[src/rtl/cmul_pkg.sv]
// rtl/cmul_pkg.sv - shared defaults, pack/unpack helpers and saturation limits for cmul_pipe
package cmul_pkg;

  localparam int DEF_W     = 12;
  localparam int DEF_FRAC  = 10;
  localparam int DEF_CNT_W = 16;

  // Sign-extend the low w bits of x to 32 bits.
  function automatic logic signed [31:0] cmul_sext(input logic [31:0] x, input int w);
    logic signed [31:0] t;
    t = $signed(x << (32 - w));
    return t >>> (32 - w);
  endfunction

  // Pack two w-bit components as {re, im}; re lands in the upper w bits.
  function automatic logic [63:0] cmul_pack(input logic [31:0] re, input logic [31:0] im, input int w);
    logic [63:0] mask;
    mask = (64'd1 << w) - 64'd1;
    return ((64'(re) & mask) << w) | (64'(im) & mask);
  endfunction

  // Real part of a packed {re, im} word, sign-extended.
  function automatic logic signed [31:0] cmul_unpack_re(input logic [63:0] v, input int w);
    return cmul_sext(32'(v >> w), w);
  endfunction

  // Imaginary part of a packed {re, im} word, sign-extended.
  function automatic logic signed [31:0] cmul_unpack_im(input logic [63:0] v, input int w);
    return cmul_sext(32'(v), w);
  endfunction

  // Largest value representable in a w-bit two's complement component.
  function automatic logic signed [31:0] cmul_sat_max(input int w);
    return (32'sd1 <<< (w - 1)) - 32'sd1;
  endfunction

  // Smallest value representable in a w-bit two's complement component.
  function automatic logic signed [31:0] cmul_sat_min(input int w);
    return -(32'sd1 <<< (w - 1));
  endfunction

endpackage

[src/rtl/cmul_round_sat.sv]
// rtl/cmul_round_sat.sv - round-half-up by 2^FRAC then clamp to a W-bit signed range
module cmul_round_sat
  import cmul_pkg::*;
#(
  parameter int W    = DEF_W,
  parameter int FRAC = DEF_FRAC
) (
  input  logic signed [2*W:0]   sum,
  output logic signed [W-1:0]   res,
  output logic                  sat
);

  // One guard bit above the sum so the rounding bias can never overflow.
  localparam int SW = 2 * W + 2;
  localparam logic signed [SW-1:0] MAXV = SW'(cmul_sat_max(W));
  localparam logic signed [SW-1:0] MINV = SW'(cmul_sat_min(W));

  logic signed [SW-1:0] ext;
  logic signed [SW-1:0] biased;
  logic signed [SW-1:0] shifted;

  assign ext = {sum[2*W], sum};

  generate
    if (FRAC > 0) begin : g_round
      assign biased = ext + (SW'(1) <<< (FRAC - 1));
    end else begin : g_no_round
      assign biased = ext;
    end
  endgenerate

  assign shifted = biased >>> FRAC;

  // Clamp the scaled value into the output range and flag when clamping occurred.
  always_comb begin
    res = shifted[W-1:0];
    sat = 1'b0;
    if (shifted > MAXV) begin
      res = MAXV[W-1:0];
      sat = 1'b1;
    end else if (shifted < MINV) begin
      res = MINV[W-1:0];
      sat = 1'b1;
    end
  end

endmodule

[src/rtl/cmul_pipe.sv]
// rtl/cmul_pipe.sv - three-stage complex multiplier with global stall, round/saturate and sat counter
module cmul_pipe
  import cmul_pkg::*;
#(
  parameter int W     = DEF_W,
  parameter int FRAC  = DEF_FRAC,
  parameter int CNT_W = DEF_CNT_W
) (
  input  logic               clk,
  input  logic               rst,
  input  logic               in_valid,
  output logic               in_ready,
  input  logic [2*W-1:0]     c_in,
  input  logic [2*W-1:0]     t_in,
  input  logic               conj,
  output logic               out_valid,
  input  logic               out_ready,
  output logic [2*W-1:0]     out_data,
  output logic               out_sat,
  output logic [CNT_W-1:0]   sat_cnt,
  input  logic               sat_clr
);

  localparam int PW = 2 * W + 1;

  // The whole pipeline advances together; it only stops when a result is waiting downstream.
  logic en;
  assign en       = !out_valid || out_ready;
  assign in_ready = en;

  logic signed [W-1:0] c_re, c_im, t_re, t_im;
  logic signed [W:0]   t_im_eff;

  assign c_re = W'(cmul_unpack_re(64'(c_in), W));
  assign c_im = W'(cmul_unpack_im(64'(c_in), W));
  assign t_re = W'(cmul_unpack_re(64'(t_in), W));
  assign t_im = W'(cmul_unpack_im(64'(t_in), W));

  // One extra bit keeps the negation of the most negative twiddle exact.
  assign t_im_eff = conj ? -((W+1)'(t_im)) : (W+1)'(t_im);

  logic              s1_valid;
  logic signed [W-1:0] s1_cr, s1_ci, s1_tr;
  logic signed [W:0]   s1_ti;

  // Stage 1: capture the operands with the conjugate already folded into the twiddle.
  always_ff @(posedge clk) begin
    if (rst) begin
      s1_valid <= 1'b0;
      s1_cr    <= '0;
      s1_ci    <= '0;
      s1_tr    <= '0;
      s1_ti    <= '0;
    end else if (en) begin
      s1_valid <= in_valid;
      s1_cr    <= c_re;
      s1_ci    <= c_im;
      s1_tr    <= t_re;
      s1_ti    <= t_im_eff;
    end
  end

  logic signed [PW-1:0] m_rr, m_ii, m_ri, m_ir;

  // Four partial products; every magnitude fits in 2W signed bits.
  always_comb begin
    m_rr = PW'(s1_cr) * PW'(s1_tr);
    m_ii = PW'(s1_ci) * PW'(s1_ti);
    m_ri = PW'(s1_cr) * PW'(s1_ti);
    m_ir = PW'(s1_ci) * PW'(s1_tr);
  end

  logic                  s2_valid;
  logic signed [2*W-1:0] s2_rr, s2_ii, s2_ri, s2_ir;

  // Stage 2: register the products.
  always_ff @(posedge clk) begin
    if (rst) begin
      s2_valid <= 1'b0;
      s2_rr    <= '0;
      s2_ii    <= '0;
      s2_ri    <= '0;
      s2_ir    <= '0;
    end else if (en) begin
      s2_valid <= s1_valid;
      s2_rr    <= m_rr[2*W-1:0];
      s2_ii    <= m_ii[2*W-1:0];
      s2_ri    <= m_ri[2*W-1:0];
      s2_ir    <= m_ir[2*W-1:0];
    end
  end

  logic signed [PW-1:0] sum_re, sum_im;
  logic signed [W-1:0]  rs_re, rs_im;
  logic                 sat_re, sat_im;

  assign sum_re = PW'(s2_rr) - PW'(s2_ii);
  assign sum_im = PW'(s2_ri) + PW'(s2_ir);

  cmul_round_sat #(.W(W), .FRAC(FRAC)) u_rs_re (
    .sum (sum_re),
    .res (rs_re),
    .sat (sat_re)
  );

  cmul_round_sat #(.W(W), .FRAC(FRAC)) u_rs_im (
    .sum (sum_im),
    .res (rs_im),
    .sat (sat_im)
  );

  // Stage 3: output register; holds its contents while downstream is not ready.
  always_ff @(posedge clk) begin
    if (rst) begin
      out_valid <= 1'b0;
      out_data  <= '0;
      out_sat   <= 1'b0;
    end else if (en) begin
      out_valid <= s2_valid;
      out_data  <= (2*W)'(cmul_pack(32'(rs_re), 32'(rs_im), W));
      out_sat   <= sat_re | sat_im;
    end
  end

  // Count delivered saturated samples; sticks at all-ones and a clear beats an increment.
  always_ff @(posedge clk) begin
    if (rst || sat_clr) begin
      sat_cnt <= '0;
    end else if (out_valid && out_ready && out_sat && (sat_cnt != '1)) begin
      sat_cnt <= sat_cnt + CNT_W'(1);
    end
  end

endmodule
[config.mk]
export PLATFORM = asap7
export DESIGN_NAME = cmul_pipe
export DESIGN_NICKNAME = d
export VERILOG_FILES = /design/src/rtl/cmul_pkg.sv /design/src/rtl/cmul_round_sat.sv /design/src/rtl/cmul_pipe.sv
export SDC_FILE = /design/constraint.sdc
export NUM_CORES = 2
export LEC_CHECK = 0
export BUFFER_PORTS_ARGS = -buffer_cell BUFx2_ASAP7_75t_R
export CORE_AREA = 2 2 30.5 30.7
export CORNER = TC
export CTS_CLUSTER_SIZE = 25
export DETAILED_ROUTE_END_ITERATION = 8
export DIE_AREA = 0 0 32.5 32.7
export GPL_TIMING_DRIVEN = 0
export PLACE_DENSITY = 0.83
export SLEW_MARGIN = 15
export SYNTH_ARGS = -nofsm -noshare
export SYNTH_HDL_FRONTEND = slang
export SYNTH_SLANG_ARGS = --single-unit
[constraint.sdc]
# times in ps, capacitances in fF
create_clock -name clk -period 850 [get_ports clk]
set_input_delay 127.5 -clock clk [delete_from_list [all_inputs] [get_ports clk]]
set_output_delay 127.5 -clock clk [all_outputs]
set_load 0.5 [all_outputs]
==> results.yml <==
outcome:
  status: "complete, but fails checks"
  violations: "setup timing"
cts:
  cts.reportedPaths.clkPinSlew_ps: 18
  cts_buffer_depth: 2
  cts_buffers: 17
  cts_root_buf: "BUFx8"
  clkLatencyLatePin_ps: 97
  cts.sinks: 189
  cts_max_level: 4
  cts_hold_buf: 0
  cts_tree: "built"
layout:
  fill_cells: 3673
  area.sequential_um2: 55.20
  antenna_cells: 0
  layout.nets: 4973
  syn_to_final_growth_pct: 13.70
  multi_input_area_um2: 362.2
  drive_above_1_share_pct: 42.59
synthesis:
  yosysWarnings: 1
  ys_types: 43
  yosysMostFrequentCell: "INVx1"
  synth-xor-area-share_pct: 16.20
  netlist_top_cells_count: "INVx1 (782), NOR2x1 (579), FAx1 (487)"
  syn-mean-instance-area_um2: 0.1155
  synthesis.area_um2: 466.6
  ys_async_sr_fraction_pct: 0
  synth_comb_area_leader: "adder cells"
  yosysSeqAreaShare_pct: 11.81
  synth-seq-cells: 189
  synth-simple-area-share_pct: 23.86
  synth_compound_area_share_pct: 12.72
  synth.largest_area_cell: "FAx1"
  synth_area_leaders: "FAx1 (21%), DFFHQNx1 (12%), NOR2x1 (11%)"
  synthCells: 4041
  synth_top_area_share_pct: 21.30
  synthesis.nets: 4582
  synth_fa_ha_area_share_pct: 24.40
  synth_ff_type: "DFFHQNx1"
job:
  maxCapViolCount: 0
worst_setup_path:
  critical_path_class: "reg -> reg"
  cp-end-kind: "register"
  crit_required_ps: 924
  worstPathArrival_ps: 1001
  start_kind: "register"
  critPathMaxFanout: 6
power_and_ir_drop:
  seqPwrFrac_pct: 14.8
  p_leak_nw: 483.0
  ir_drop_uv: 2902
  p_sw_mw: 1.347
  power_mw: 3.084
  power.internal_mw: 1.737
  p_clk_share_pct: 9.8
  p_per_area_nw_per_um2: 5814
  p_sw_share_pct: 43.66
  power_frac_comb_pct: 75.4
place:
  dp_hpwl_um: 10120
  port_buffers: 95
  place.gp.congestion: 0.6586
route:
  drt_iter0_markers: 846
  route.antenna.remaining_nets: 0
  wl_m2_um: 3369
  drt_pass1_iterations: 6
  dr_wl_m3_um: 6439
  drc: 0
  top_layer: "M7"
  vias: 36088
  routed_via_density: 7.665
  wire_per_inst_um: 2.768
  wl_um: 13030
  route.m4.wl_um: 2569
timing:
  skew_ps: 22.69
  fin_crit_ps: 927.1
  finalSetupViolCount: 17
  hold_viol_final: 0
  report.final.slew_viol_count: 0
  slew_headroom_pct: 29.29
  fin_crit_sh_pct: 109.1
  fin_ws_ps: -77.13
  tightest_slew_ps: 226.3
  fin_setup_tns_ps: -693.1
  fmax_ghz: 1.079
  rsz0062_at_grt: "true"
grt:
  grt_usage_pct: 14.22
  grt_pass1_vias: 32551
  grt_max_degree: 21
  overflow: 0
  grt_pass1_wl_um: 18740
die:
  die-area_um2: 1063
  dieHeight_um: 32.70
  die_w_um: 32.50
  core_area_um2: 805.3
  rows: 105
  initial_core_util_pct: 57.95
  io_pins: 97
min_path:
  hold_path_class: "reg -> reg"
power by group through the flow:
stage / combinational [mW] / sequential, mW / clock (mW)
3_5_place_dp: 2.15 / 0.467 / 0
2_1_floorplan: 1.88 / 0.450 / 0
5_1_grt: 2.41 / 0.461 / 0.309
4_1_cts: 2.28 / 0.457 / 0.299
6_report: 2.33 / 0.457 / 0.301
3_3_place_gp: 2.13 / 0.466 / 0
kinds of logic after synthesis:
group,after synthesis
xor gates and xnor gates,471
DFF,189
and+or+nand+nor,1258
AOI/OAI and AO/OA,510
adders and majority gates,597
buffers and inverters,1016
cell type report:
cell class	count	share of cell area [%]
Clock buffer	22	1.204
Timing Repair Buffer	389	6.323
Tap cell	263	1.445
Multi-Input combinational cell	2836	68.27
Clock inverter	10	0.3875
Sequential cell	189	10.40
Buffer	216	5.482
Inverter	783	6.488
state kept, by name (all words and copies together) (netlist names):
name,flops
s2_valid,1
s2_ri,24
out_data,24
s2_ii,24
s1_ci,12
s1_cr,12
s2_rr,24
sat_cnt,16
s1_valid,1
s1_ti,13
out_sat,1
s1_tr,12
out_valid,1
s2_ir,24
cell usage in the layout, fill, tap and decap left out, drive strengths merged, types with 8 or more instances in the layout:
cell type / instances
INV: 789
BUF: 627
NOR2: 581
FA: 487
XNOR2: 278
XOR2: 193
DFFHQN: 189
OR2: 178
AND2: 174
NAND2: 158
OA211: 148
AO21: 114
MAJ: 110
OA21: 94
OR3: 62
AND3: 50
AOI21: 32
OR4: 22
AO32: 21
AND4: 18
AO221: 17
OA22: 17
OAI21: 17
AOI221: 11
AO22: 9
OR5: 8
per-stage QoR:
step	utilization, %	area, um2	cells	setup WS, ps	hold WS (ps)
after floorplan	-	474.6	4041	-43.22	54.19
after detailed placement	60.75	489.2	4399	-172.9	57.57
final	65.89	530.6	4708	-77.13	57.74
after global placement	60.75	489.2	4399	-165.0	56.04
after global routing	65.89	530.6	4708	-101.6	59.24
after CTS	64.98	523.2	4636	-44.65	57.61
path summary, 6_finish.rpt:
check	cells past startpoint	slack, ps	start	endpoint
max	27	-77	s1_tr[0]	s2_ir[23]
min	1	58	sat_cnt[15]	sat_cnt[15]
min reg2reg	1	58	sat_cnt[15]	sat_cnt[15]
max reg2reg	27	-77	s1_tr[0]	s2_ir[23]
routing by layer:
| metal | track usage, % | up-vias |
|---|---|---|
| M7 | 0.02089 | - |
| M6 | 0.1081 | 12 |
| M5 | 4.134 | 42 |
| M4 | 7.805 | 496 |
| M3 | 29.11 | 3534 |
| M2 | 28.34 | 19912 |
| M1 | - | 12092 |
timing repair:
item	in CTS	in global routing
pin swaps	171	149
endpoints found under the setup margin	32	21
gates resized for setup	242	22
cloned	3	1
setup buffers	218	74
critical path, cell delays in order, from the launching register on:
cell      delay (ps)
DFFHQNx1          53
BUFx6f            23
BUFx12f           17
BUFx12f           17
OR2x2             27
FAx1              61
XNOR2x2           51
FAx1              64
XOR2x2            49
FAx1              41
INVx1             18
FAx1              20
INVx1             17
FAx1              23
INVx1             21
FAx1              26
MAJx2             38
OA221x2           33
OR3x1             37
MAJx2             31
OR3x1             29
AO32x1            31
AO32x1            35
OR4x1             37
AO32x1            29
AO21x1            24
XOR2x2            31
AOI21x1           14
(Power assumes the default switching activity.)
